**src/rtl/uart_pkg.sv**
```systemverilog
`default_nettype none
// ============================================================================
// Module      : uart_pkg
// Description : Shared UART transmitter types, word-length codes and defaults
// Revision    : 1.0 - initial release
// ============================================================================
package uart_pkg;

    localparam int c_oversample_default = 16;

    localparam logic [1:0] c_wls_5 = 2'd0;
    localparam logic [1:0] c_wls_6 = 2'd1;
    localparam logic [1:0] c_wls_7 = 2'd2;
    localparam logic [1:0] c_wls_8 = 2'd3;

    typedef enum logic [2:0] {
        ST_IDLE   = 3'd0,
        ST_START  = 3'd1,
        ST_DATA   = 3'd2,
        ST_PARITY = 3'd3,
        ST_STOP   = 3'd4
    } uart_state_e;

    // Mask selecting the data bits that are actually sent for a word length
    function automatic logic [7:0] wls_mask(input logic [1:0] wls);
        logic [7:0] mask;
        case (wls)
            c_wls_5: mask = 8'h1F;
            c_wls_6: mask = 8'h3F;
            c_wls_7: mask = 8'h7F;
            c_wls_8: mask = 8'hFF;
            default: mask = 8'hFF;
        endcase
        return mask;
    endfunction

endpackage
`default_nettype wire

```
**src/rtl/uart_thr_tx_if.sv**
```systemverilog
`default_nettype none
// ============================================================================
// Module      : uart_thr_tx_if
// Description : Character write handshake into the transmit holding register
// Revision    : 1.0 - initial release
// ============================================================================
interface uart_thr_tx_if;

    logic [7:0] i_data;
    logic       i_valid;
    logic       o_ready;

    modport master (
        output i_data,
        output i_valid,
        input  o_ready
    );

    modport slave (
        input  i_data,
        input  i_valid,
        output o_ready
    );

endinterface
`default_nettype wire

```
**src/rtl/uart_baud_gen.sv**
```systemverilog
`default_nettype none
// ============================================================================
// Module      : uart_baud_gen
// Description : Divisor-driven tick generator with restart and zero-divisor stall
// Revision    : 1.0 - initial release
// ============================================================================
module uart_baud_gen (
    input  wire        i_sys_clk,
    input  wire        i_sys_rst,
    input  wire        i_restart,
    input  wire [15:0] i_divisor,
    output logic       o_tick
);

    logic [15:0] r_presc;
    logic        w_stall;

    assign w_stall = (i_divisor == 16'd0);
    assign o_tick  = !w_stall && (r_presc == (i_divisor - 16'd1));

    always_ff @(posedge i_sys_clk or posedge i_sys_rst) begin
        if (i_sys_rst) begin
            r_presc <= 16'd0;
        end else if (i_restart || o_tick) begin
            r_presc <= 16'd0;
        end else if (!w_stall) begin
            r_presc <= r_presc + 16'd1;
        end
    end

endmodule
`default_nettype wire

```
**src/rtl/uart_thr_tx.sv**
```systemverilog
`default_nettype none
// ============================================================================
// Module      : uart_thr_tx
// Description : 16550-style transmitter: holding register, shifter, framing FSM
// Revision    : 1.0 - initial release
// ============================================================================
module uart_thr_tx
    import uart_pkg::*;
#(
    parameter int OVERSAMPLE = c_oversample_default
) (
    input  wire         i_sys_clk,
    input  wire         i_sys_rst,
    uart_thr_tx_if.slave bus,
    input  wire  [15:0] i_divisor,
    input  wire  [1:0]  i_wls,
    input  wire         i_stb,
    input  wire         i_pen,
    input  wire         i_eps,
    input  wire         i_sp,
    input  wire         i_bc,
    output logic        o_tx,
    output logic        o_thre,
    output logic        o_temt
);

    localparam int c_cnt_w = $clog2(2 * OVERSAMPLE);
    localparam logic [c_cnt_w-1:0] c_last_1  = c_cnt_w'(OVERSAMPLE - 1);
    localparam logic [c_cnt_w-1:0] c_last_15 = c_cnt_w'(OVERSAMPLE + OVERSAMPLE / 2 - 1);
    localparam logic [c_cnt_w-1:0] c_last_2  = c_cnt_w'(2 * OVERSAMPLE - 1);

    uart_state_e         r_state;
    logic                r_thr_full;
    logic [7:0]          r_thr_data;
    logic [7:0]          r_shift;
    logic [2:0]          r_bit_idx;
    logic [c_cnt_w-1:0]  r_tick_cnt;
    logic                r_tx;
    logic [15:0]         r_div;
    logic [1:0]          r_wls;
    logic                r_stb;
    logic                r_pen;
    logic                r_par_bit;

    logic                w_tick;
    logic                w_write;
    logic                w_load;
    logic                w_bit_last;
    logic [c_cnt_w-1:0]  w_last_cnt;
    logic [2:0]          w_last_idx;
    logic [7:0]          w_masked;
    logic                w_par_bit;

    uart_baud_gen u_baud_gen (
        .i_sys_clk (i_sys_clk),
        .i_sys_rst (i_sys_rst),
        .i_restart (w_load),
        .i_divisor (r_div),
        .o_tick    (w_tick)
    );

    // Stop length depends on the latched stb/wls: 1, 1.5 or 2 bit periods
    always_comb begin
        w_last_cnt = c_last_1;
        if (r_state == ST_STOP) begin
            if (!r_stb) begin
                w_last_cnt = c_last_1;
            end else if (r_wls == c_wls_5) begin
                w_last_cnt = c_last_15;
            end else begin
                w_last_cnt = c_last_2;
            end
        end
    end

    assign w_bit_last = (r_tick_cnt == w_last_cnt);
    assign w_last_idx = {1'b0, r_wls} + 3'd4;
    assign w_write    = bus.i_valid && !r_thr_full;
    assign w_load     = r_thr_full &&
                        ((r_state == ST_IDLE) ||
                         ((r_state == ST_STOP) && w_tick && w_bit_last));

    assign w_masked  = r_thr_data & wls_mask(i_wls);
    assign w_par_bit = i_sp ? ~i_eps : (i_eps ? ^w_masked : ~^w_masked);

    always_ff @(posedge i_sys_clk or posedge i_sys_rst) begin
        if (i_sys_rst) begin
            r_state    <= ST_IDLE;
            r_thr_full <= 1'b0;
            r_thr_data <= 8'd0;
            r_shift    <= 8'd0;
            r_bit_idx  <= 3'd0;
            r_tick_cnt <= '0;
            r_tx       <= 1'b1;
            r_div      <= 16'd0;
            r_wls      <= 2'd0;
            r_stb      <= 1'b0;
            r_pen      <= 1'b0;
            r_par_bit  <= 1'b0;
        end else begin
            if (w_write) begin
                r_thr_full <= 1'b1;
                r_thr_data <= bus.i_data;
            end else if (w_load) begin
                r_thr_full <= 1'b0;
            end

            if (w_load) begin
                r_state    <= ST_START;
                r_tx       <= 1'b0;
                r_shift    <= r_thr_data;
                r_tick_cnt <= '0;
                r_div      <= i_divisor;
                r_wls      <= i_wls;
                r_stb      <= i_stb;
                r_pen      <= i_pen;
                r_par_bit  <= w_par_bit;
            end else if (w_tick && (r_state != ST_IDLE)) begin
                if (w_bit_last) begin
                    r_tick_cnt <= '0;
                    case (r_state)
                        ST_START: begin
                            r_state   <= ST_DATA;
                            r_tx      <= r_shift[0];
                            r_shift   <= r_shift >> 1;
                            r_bit_idx <= 3'd0;
                        end
                        ST_DATA: begin
                            if (r_bit_idx == w_last_idx) begin
                                if (r_pen) begin
                                    r_state <= ST_PARITY;
                                    r_tx    <= r_par_bit;
                                end else begin
                                    r_state <= ST_STOP;
                                    r_tx    <= 1'b1;
                                end
                            end else begin
                                r_tx      <= r_shift[0];
                                r_shift   <= r_shift >> 1;
                                r_bit_idx <= r_bit_idx + 3'd1;
                            end
                        end
                        ST_PARITY: begin
                            r_state <= ST_STOP;
                            r_tx    <= 1'b1;
                        end
                        ST_STOP: begin
                            r_state <= ST_IDLE;
                            r_tx    <= 1'b1;
                        end
                        default: begin
                            r_state <= ST_IDLE;
                            r_tx    <= 1'b1;
                        end
                    endcase
                end else begin
                    r_tick_cnt <= r_tick_cnt + 1'b1;
                end
            end
        end
    end

    assign o_thre      = !r_thr_full;
    assign bus.o_ready = !r_thr_full;
    assign o_temt      = !r_thr_full && (r_state == ST_IDLE);
    assign o_tx        = r_tx & ~i_bc;

endmodule
`default_nettype wire

```
**src/flat_wrapper.sv**
```systemverilog
// flat-port wrapper written by rule: the top's interface ports become plain ports
module uart_thr_tx_flat import uart_pkg::*;
#(
    parameter int OVERSAMPLE = c_oversample_default
)
  (i_sys_clk, i_sys_rst, i_divisor, i_wls, i_stb, i_pen, i_eps, i_sp, i_bc, o_tx, o_thre, o_temt, bus_i_data, bus_i_valid, bus_o_ready);
  uart_thr_tx_if bus_i ();
  input  wire i_sys_clk;
  input  wire i_sys_rst;
  input  wire  [15:0] i_divisor;
  input  wire  [1:0] i_wls;
  input  wire i_stb;
  input  wire i_pen;
  input  wire i_eps;
  input  wire i_sp;
  input  wire i_bc;
  output logic o_tx;
  output logic o_thre;
  output logic o_temt;
  input wire logic [$bits(bus_i.i_data)-1:0] bus_i_data;
  input wire logic [$bits(bus_i.i_valid)-1:0] bus_i_valid;
  output wire logic [$bits(bus_i.o_ready)-1:0] bus_o_ready;
  assign bus_i.i_data = bus_i_data;
  assign bus_i.i_valid = bus_i_valid;
  assign bus_o_ready = bus_i.o_ready;
  uart_thr_tx #(.OVERSAMPLE(OVERSAMPLE)) u_core (.i_sys_clk(i_sys_clk), .i_sys_rst(i_sys_rst), .bus(bus_i), .i_divisor(i_divisor), .i_wls(i_wls), .i_stb(i_stb), .i_pen(i_pen), .i_eps(i_eps), .i_sp(i_sp), .i_bc(i_bc), .o_tx(o_tx), .o_thre(o_thre), .o_temt(o_temt));
endmodule
```
**config.mk**
```make
export PLATFORM = ihp-sg13g2
export DESIGN_NAME = uart_thr_tx_flat
export DESIGN_NICKNAME = d
export VERILOG_FILES = /design/src/rtl/uart_pkg.sv /design/src/rtl/uart_thr_tx_if.sv /design/src/rtl/uart_baud_gen.sv /design/src/rtl/uart_thr_tx.sv /design/src/flat_wrapper.sv
export SDC_FILE = /design/constraint.sdc
export NUM_CORES = 1
export LEC_CHECK = 0
export ABC_AREA = 1
export BUFFER_PORTS_ARGS = -buffer_cell sg13g2_buf_4
export CAP_MARGIN = 20
export CORE_MARGIN = 30
export CORE_UTILIZATION = 45
export CTS_CLUSTER_DIAMETER = 200
export DETAILED_ROUTE_END_ITERATION = 12
export GPL_ROUTABILITY_DRIVEN = 0
export HOLD_SLACK_MARGIN = 0.05
export MAX_ROUTING_LAYER = Metal4
export PLACE_DENSITY = 0.72
export SYNTH_ARGS = -nofsm -noshare
export SYNTH_HDL_FRONTEND = slang
export SYNTH_HIERARCHICAL = 1
export SYNTH_SLANG_ARGS = --single-unit
```
**constraint.sdc**
```tcl
create_clock -name i_sys_clk -period 4.4 [get_ports i_sys_clk]
set_clock_uncertainty 0.2 [all_clocks]
set_input_delay 0.88 -clock i_sys_clk [delete_from_list [all_inputs] [get_ports i_sys_clk]]
set_output_delay 0.88 -clock i_sys_clk [all_outputs]
set_load 0.02 [all_outputs]
```
==> results of run 1 <==
[logic make-up after synthesis]
kind of cell	after synthesis
multiplexers	20
AO/OA/AOI/OAI	44
buffers and inverters	55
XOR/XNOR	38
flip-flops	66
AND/OR/NAND/NOR	208
[flip-flops by register name (all words and copies together) (netlist names)]
| signal | count |
|---|---|
| u_core/r_thr_full | 1 |
| u_core/r_stb | 1 |
| u_core/r_bit_idx | 3 |
| u_core/r_div | 16 |
| u_core/r_tick_cnt | 5 |
| u_core/r_wls | 2 |
| u_core/u_baud_gen/r_presc | 16 |
| u_core/r_tx | 1 |
| u_core/r_shift | 8 |
| u_core/r_state | 3 |
| u_core/r_pen | 1 |
| u_core/r_thr_data | 8 |
| u_core/r_par_bit | 1 |
[stage by stage]
stage	setup WS (ns)	instances
after CTS	1.31	511
after global placement	1.45	480
final	1.28	511
after global routing	0.941	511
after floorplan	1.93	431
after detailed placement	1.34	480
[final cells by class]
cell class / count / area, sq um / share of cell area [%]
Inverter: 48 / 263 / 3.39
Clock inverter: 14 / 76.2 / 0.983
Clock buffer: 17 / 392 / 5.06
Multi-Input combinational cell: 310 / 3110 / 40.1
Timing Repair Buffer: 56 / 675 / 8.71
Sequential cell: 66 / 3230 / 41.7
[routing by layer]
layer	up-vias	GRT usage (%)	share of wire, %
Metal1	1582	-	-
Metal3	52	7.26	41
Metal4	0	0	2.2
Metal5	-	-	0
Metal2	1266	12.4	56
[synth_stat cells, types with 7 or more instances]
master	number
nand2_1	81
dfrbpq_1	66
inv_1	47
nor2_1	40
xnor2_1	30
nand3_1	24
a21oi_1	23
mux2_1	17
o21ai_1	16
nor2b_1	15
nor2b_2	11
nand2_2	9
xor2_1	8
nor2_2	7
[report_power, final]
part	internal [mW]	switching (mW)	total, mW
combinational	0.0881	0.0742	0.162
clock	0.284	0.178	0.462
sequential	0.863	0.0319	0.895
total	1.24	0.284	1.52
[worst max path at each step]
stage	startpoint	endpoint	cells after the start
final	u_core/r_div[1]	u_core/r_div[1]	18
after global routing	u_core/r_div[1]	u_core/r_div[1]	17
after CTS	u_core/r_div[1]	u_core/r_div[1]	18
after detailed placement	u_core/r_div[1]	u_core/r_div[0]	18
after global placement	u_core/r_div[0]	u_core/r_div[1]	18
after floorplan	u_core/r_div[0]	u_core/u_baud_gen/r_presc[0]	18
[worst max-delay path, cell delays in order (launching register included)]
cell      delay (ns)
dfrbpq_1        0.21
nor2_2          0.11
nand4_1         0.24
nor3_2          0.18
nand3_1         0.19
nor3_2          0.21
nand4_1         0.24
nand2_1         0.07
nand2_1         0.05
nand2_1         0.06
nand4_1         0.13
nor2_1          0.11
and2_1          0.12
nand3_1         0.14
nand2_2         0.08
nand2_2         0.14
buf_1           0.15
buf_1           0.19
mux2_1          0.18
==> results.toml, run 1 <==
[synth]
synthTopCellsByArea = "dfrbpq_1, nand2_1, xnor2_1, mux2_1, nor2_1"
synth_cells = 431
synth_mux_area_share_pct = 5.44
ys_warn_count = 5
synth_comb_area_leader = "simple AND/OR/NAND/NOR gates"
synth_cell_types = 30
syn_nets = 465
syn_area_per_cell_sq_um = 15.7
synth_top_flop_cell = "dfrbpq_1"
synth_compound_area_share_pct = 6.17
synth-simple-area-share_pct = 26.2
ys_seq_area_share_pct = 47.8
synth-xor-area-share_pct = 8.15
synth_area_sq_um = 6770
synth.top_cell.area_share_pct = 47.8
yosys.area.top_type = "dfrbpq_1"
ys_seq_elements = 66

[clock_network]
tritoncts = "built"
clock-sinks = 66
numCtsBuffers = 17
hold_buffers = 0
clk_pin_slew_ns = 0.03
clockRootBuffer = "buf_4"
h-tree-depth = 4
cts_max_path_buffers = 2
post-cts-setup-buffer-count = 0
clk_latency_ns = 0.34
cts_resized = 0

[grt]
grt_first_pass_wirelength_mm = 18.2
grt_overflow = 0
gr-usage-all-layers_pct = 6.60
antenna_found_initial = 0
grt_pass1_vias = 3000
grt_max_degree = 17

[timing]
fmax_ghz = 0.321
tightest_slew_ns = 0.382
period_share_pct = 70.9
worst_hold_slack_ns = 0.0921
finalSetupViolations = 0
period_needed_ns = 3.12
drv_fanout = 1
slew-limit-headroom_pct = 84.8
slew_violations = 0
finalHoldViolCount = 0
grt_setup_unrepaired = "false"
fin_setup_tns_ns = 0

[floorplanning]
core.rowCount = 32
start_util_pct = 45.9
num_tap_cells = 0
io_pins = 38
die_h_um = 183
die_x_um = 183
dieArea_sq_um = 33400
core_sq_um = 14700

[finish]
fin_area_sq_um = 7750
layout_commonest_cell = "nand2_1"
fin_nets = 533
final_cell_mix = "nand2_1, dfrbpq_1, inv_1"
area_growth_pct = 14.5
drive_gt1_share_pct = 17.4
final_util_pct = 52.5
fillers = 829
diodes = 0

[detailed_routing]
ant_nets = 0
wl_per_cell_um = 21.8
vias_per_cell = 5.68
metal2_length_mm = 6.27
drtIter0Drc = 133
vias = 2900
route.metal4.wl_um = 249
drc = 0
drt-pass1-iter-count = 4
wirelength_mm = 11.1
wl_metal3_mm = 4.60

[outcome]
outcome = "finished with violations"
violations = "fanout limit"

[hold_path]
holdCritStartpoint = "u_core/r_shift[7]"
hold_depth = 2
holdPathEnd = "u_core/r_shift[7]"
worstHoldPathType = "reg2reg"

[worst_setup_path]
crit_type = "reg2reg"
reg2reg_to = "u_core/r_div[1]"
r2r-start = "u_core/r_div[1]"
critPathRequiredTime_ns = 4.42
arrival_ns = 3.14
rr_worst_depth = 18
worst-path-max-fanout = 8
critPathCaptureType = "register"
cp-start-kind = "register"
worst-r2r-setup-slack_ns = 1.28

[job]
cap_violations = 0

[power_and_ir_drop]
power_leakage_nw = 482
ir_drop_v = 0.00645
powerDensity_nw_per_um2 = 196
finalPower_mw = 1.52

[placed_design]
dp_hpwl_mm = 8.64
io_buffers = 37
placement.cell_area_sq_um = 7280
Note: power is estimated with default switching activity, not from simulation.
==> inputs of run 2 (changes only) <==
- ABC_AREA: 1 -> 0
- PLACE_DENSITY: 0.72 -> 0.74
- clock period: 4.4 -> 2.8 ns (I/O delays scaled with it)
==> results.toml, run 2 <==
[outcome]
outcome = "finished with violations"
violations = "fanout limit"

[finish]
seq_area_sq_um = 3230
fillers = 816
layout_commonest_cell = "dfrbpq_1"
drive_gt1_share_pct = 13.8
reg_top3 = "u_core/r_div: 16 flops, u_core/u_baud_gen/r_presc: 16 flops"
multi_input_area_sq_um = 3270
fin_nets = 486
diodes = 0
area_growth_pct = 13.8
final_cell_mix = "dfrbpq_1, buf_4, mux2_1"

[timing]
slew-limit-headroom_pct = 83.1
tightest_slew_ns = 0.423
fmax_ghz = 0.382
finalSetupViolations = 0
drv_fanout = 1
fin_setup_tns_ns = 0
period_needed_ns = 2.62
slew_violations = 0
worst_hold_slack_ns = 0.0958
period_share_pct = 93.4
final.setup.worst_slack_ns = 0.184
finalHoldViolCount = 0

[worst_setup_path]
critPathRequiredTime_ns = 2.81
worst-path-max-fanout = 8
slowest_delay_ns = 0.28
crit_type = "reg2reg"
cp_cell_sequence = "or4_1 > nor3_2 > nand3_1 > mux2_1 > a22oi_1 > and4_1 > nand4_1 > a21o_1 > o21ai_1 > nand3_1 > buf_1 > buf_1 > mux2_1"
crit_slowest_cell = "or4_1"
critPathCaptureType = "register"
arrival_ns = 2.63
cp-start-kind = "register"

[clock_network]
clk_latency_ns = 0.33
clk_pin_slew_ns = 0.03
tritoncts = "built"
cts_max_path_buffers = 2
hold_buffers = 0
clockRootBuffer = "buf_4"
h-tree-depth = 4
clock-sinks = 66
numCtsBuffers = 17

[placed_design]
post-place-ws_ns = 0.101
dp_hpwl_mm = 9.42
io_buffers = 37

[detailed_routing]
metal2_length_mm = 6.32
wl_metal3_mm = 4.97
drc = 0
drt-pass1-iter-count = 4
wl_per_cell_um = 25.5
wirelength_mm = 11.8
drtIter0Drc = 157
ant_nets = 0
vias_per_cell = 6.34
route.metal4.wl_um = 556
vias = 2943

[synth]
yosys-top-cells-count = "dfrbpq_1, mux2_1, o21ai_1, nand2_1, nor3_1"
ys_seq_elements = 66
ys_seq_area_share_pct = 47.1
synthTopCellsByArea = "dfrbpq_1, mux2_1, xor2_1, xnor2_1, o21ai_1"
synth_cell_types = 33
synth_cells = 381
synth_area_sq_um = 6870
synth_top_flop_cell = "dfrbpq_1"
synth.top_cell.area_share_pct = 47.1
ys_warn_count = 5
syn_nets = 415
yosys.area.top_type = "dfrbpq_1"
syn_area_per_cell_sq_um = 18.0
synthMostInstantiatedCell = "dfrbpq_1"

[power_and_ir_drop]
finalPower_mw = 2.30
ir_drop_v = 0.00534
power_leakage_nw = 487
powerDensity_nw_per_um2 = 294

[grt]
antenna_found_initial = 0
use_metal3_pct = 7.51
grt_first_pass_wirelength_mm = 19.0
grt_overflow = 0
top_usage_layer = "Metal2"
use_metal2_pct = 12.6
gr-usage-all-layers_pct = 6.83
metal4_usage_pct = 0.132
grt_max_degree = 17
grt_pass1_vias = 2953

[hold_path]
worstHoldPathType = "reg2reg"

[floorplanning]
num_tap_cells = 0
io_pins = 38
core_sq_um = 14900
start_util_pct = 46.2
die_h_um = 184
die_x_um = 184
core.rowCount = 32
dieArea_sq_um = 33700

[job]
cap_violations = 0
==> run 2: changes by cell type after synthesis, sizes merged, moves of 15 or more <==
cell	change
nand2	-64
inv	-31
nor2	-28
nor2b	-20
mux2	+16
nor3	+15
==> run 2: layout make-up <==
| cell class | instances | area share [%] |
|---|---|---|
| Clock buffer | 17 | 5.01 |
| Clock inverter | 14 | 0.975 |
| Inverter | 17 | 1.25 |
| Multi-Input combinational cell | 284 | 41.8 |
| Sequential cell | 66 | 41.4 |
| Timing Repair Buffer | 66 | 9.63 |
==> run 2: cells by family after synthesis <==
family	share of synthesized area, %
multiplexers	9.51
AND/OR/NAND/NOR	21.1
XOR/XNOR	8.66
AO/OA/AOI/OAI	8.10
buffers and inverters	5.55
flip-flops	47.1
==> run 2: critical path: cells and delay by family, from the launching register on <==
family | cells | cell delay (ns)
compound gates | 3 | 0.35
simple gates | 6 | 1.10
mux | 2 | 0.33
buf+inv | 2 | 0.29
flops | 1 | 0.23
==> run 2: power breakdown <==
| part | total (mW) | switching [mW] | internal, mW |
|---|---|---|---|
| Clock | 0.715 | 0.269 | 0.445 |
| Combinational | 0.180 | 0.0707 | 0.109 |
| Sequential | 1.40 | 0.0556 | 1.35 |
| Total | 2.30 | 0.396 | 1.90 |
==> run 2: routing by layer <==
| metal | vias to the layer above | share of wire, % |
|---|---|---|
| Metal4 | 0 | 4.7 |
| Metal3 | 84 | 42 |
| Metal1 | 1545 | - |
| Metal5 | - | 0 |
| Metal2 | 1314 | 53 |
==> run 2: timing repair <==
| action | in CTS | in global routing |
|---|---|---|
| resized for setup | 0 | 2 |
| setup buffers | 0 | 2 |
| endpoints found under the setup margin | 0 | 34 |
==> run 2: worst paths after layout <==
kind | from | endpoint | slack (ns) | cells after the start
max | u_core/r_div[0] | u_core/r_div[13] | 0.18 | 13
max in group asynchronous | i_sys_rst | u_core/r_shift[3] | 1.50 | 4
max reg2reg | u_core/r_div[0] | u_core/r_div[13] | 0.18 | 13
min | u_core/r_shift[2] | u_core/r_shift[2] | 0.1 | 2
min in group asynchronous | i_sys_rst | u_core/r_div[7] | 0.44 | 2
min reg2reg | u_core/r_shift[2] | u_core/r_shift[2] | 0.1 | 2
==> run 2: stage by stage <==
stage / cell area, sq um / std cells / utilization (%)
after floorplan: 6870 / 381 / -
after global placement: 7320 / 431 / 49.3
after detailed placement: 7320 / 431 / 49.3
after CTS: 7790 / 462 / 52.4
after global routing: 7820 / 464 / 52.6
final: 7820 / 464 / 52.6
==> inputs of run 3 (changes only) <==
- CELL_PAD_IN_SITES_DETAIL_PLACEMENT: unset -> 0
- CELL_PAD_IN_SITES_GLOBAL_PLACEMENT: unset -> 2
- CORE_UTILIZATION: 45 -> 37
- PLACE_DENSITY: 0.74 -> 0.89
==> results.toml, run 3 (synthesis results as in run 2) <==
[clock_network]
cts_max_path_buffers = 2
clock-sinks = 66
tritoncts = "built"
clk_pin_slew_ns = 0.03
h-tree-depth = 4
hold_buffers = 0
numCtsBuffers = 17
clk_latency_ns = 0.33
clockRootBuffer = "buf_4"

[finish]
final_util_pct = 43.6
fin_nets = 486
final_cell_mix = "dfrbpq_1, buf_4, mux2_1"
reg_top3 = "u_core/r_div: 16 flops, u_core/u_baud_gen/r_presc: 16 flops"
diodes = 0
area_growth_pct = 13.9
seq_area_sq_um = 3230
multi_input_area_sq_um = 3270
drive_gt1_share_pct = 14.2
fillers = 1086
fin_area_sq_um = 7830
layout_commonest_cell = "dfrbpq_1"

[worst_setup_path]
critPathRequiredTime_ns = 2.81
rr_worst_depth = 13
r2r-start = "u_core/r_div[0]"
cp-start-kind = "register"
crit_end = "u_core/r_div[15]"
arrival_ns = 2.58
critPathCaptureType = "register"
worst-path-max-fanout = 8
reg2reg_to = "u_core/r_div[15]"
worstSetupStartpoint = "u_core/r_div[0]"
worst-r2r-setup-slack_ns = 0.23
crit_type = "reg2reg"

[timing]
fin_setup_tns_ns = 0
final.setup.worst_slack_ns = 0.225
slew_violations = 0
slew-limit-headroom_pct = 83.0
fmax_ghz = 0.388
period_share_pct = 92.0
drv_fanout = 1
finalHoldViolCount = 0
tightest_slew_ns = 0.425
period_needed_ns = 2.57
finalSetupViolations = 0

[power_and_ir_drop]
switching_power_mw = 0.409
combPwrFrac_pct = 7.8
powerDensity_nw_per_um2 = 295
ir_drop_v = 0.00385
swShare_pct = 17.7
power_leakage_nw = 676
finalPower_mw = 2.31
power.share.sequential_pct = 60.8
p_clk_share_pct = 31.4
p_int_mw = 1.90

[detailed_routing]
ant_nets = 0
drt-pass1-iter-count = 4
wirelength_mm = 12.6
drtIter0Drc = 118
vias_per_cell = 6.19
wl_per_cell_um = 27.1
vias = 2870
drc = 0

[floorplanning]
die_h_um = 196
core_sq_um = 18000
die_x_um = 196
dieArea_sq_um = 38500
num_tap_cells = 0
core.rowCount = 35
io_pins = 38
start_util_pct = 38.2

[placed_design]
dp_hpwl_mm = 9.81
post-place-ws_ns = 0.159
io_buffers = 37
placement.cell_area_sq_um = 7330

[outcome]
outcome = "finished with violations"
violations = "fanout limit"

[hold_path]
worstHoldPathType = "reg2reg"

[grt]
grt_first_pass_wirelength_mm = 20.0
gr-usage-all-layers_pct = 6.27
grt_overflow = 0
grt_max_degree = 17
antenna_found_initial = 0
grt_pass1_vias = 3008

[job]
cap_violations = 0
## run 3: changes by cell type in the layout (fill, tap and decap cells not counted)
cell / previous run / this run
buf_1: 26 / 24
buf_4: 38 / 39
buf_2: 3 / 4
## run 3: critical path: stages, from the launching register on
cell      delay (ns)
dfrbpq_1        0.23
or4_1           0.28
nor3_2          0.15
nand3_1         0.13
mux2_1          0.15
a22oi_1         0.09
and4_1          0.19
nand4_1         0.16
a21o_1          0.14
o21ai_1         0.11
nand3_1         0.18
buf_4           0.15
buf_2           0.14
mux2_1          0.15
## run 3: what timing repair did
action,4_1_cts,5_1_grt
setup buffers,0,1
endpoints found under the setup margin,0,32
gates resized for setup,0,3
## run 3: how the worst min path moves through the flow
stage | from | end | slack, ns | cells past startpoint
3_5_place_dp | u_core/r_shift[6] | u_core/r_shift[6] | 0.09 | 2
6_report | u_core/r_shift[6] | u_core/r_shift[6] | 0.1 | 2
2_1_floorplan | u_core/r_shift[1] | u_core/r_shift[1] | 0.07 | 2
5_1_grt | u_core/r_shift[2] | u_core/r_shift[2] | 0.12 | 2
4_1_cts | u_core/r_shift[6] | u_core/r_shift[6] | 0.1 | 2
3_3_place_gp | u_core/r_shift[2] | u_core/r_shift[2] | 0.09 | 2
## run 3: final cells by class
cell class	instances	area share (%)
Timing Repair Buffer	66	9.74
Inverter	17	1.25
Sequential cell	66	41.3
Multi-Input combinational cell	284	41.7
Clock inverter	14	0.974
Clock buffer	17	5.01
## run 3: through the flow
stage | hold WS (ns) | cells
2_1_floorplan | 0.0732 | 381
3_3_place_gp | 0.0888 | 432
3_5_place_dp | 0.0927 | 432
4_1_cts | 0.0967 | 463
5_1_grt | 0.116 | 464
6_report | 0.0985 | 464
## run 3: power by group through the flow
stage	Combinational (mW)	Clock (mW)	Sequential, mW
floorplan	0.130	0	1.40
global placement	0.175	0	1.42
detailed placement	0.179	0	1.42
CTS	0.180	0.741	1.41
global route	0.202	0.784	1.41
finish	0.180	0.725	1.40
## run 3: layer usage
| layer | GRT usage (%) | vias to the layer above | routed length [um] |
|---|---|---|---|
| Metal2 | 11.7 | 1294 | 7280 |
| Metal1 | - | 1547 | - |
| Metal5 | - | - | 0 |
| Metal4 | 0 | 0 | 106 |
| Metal3 | 6.91 | 29 | 5200 |
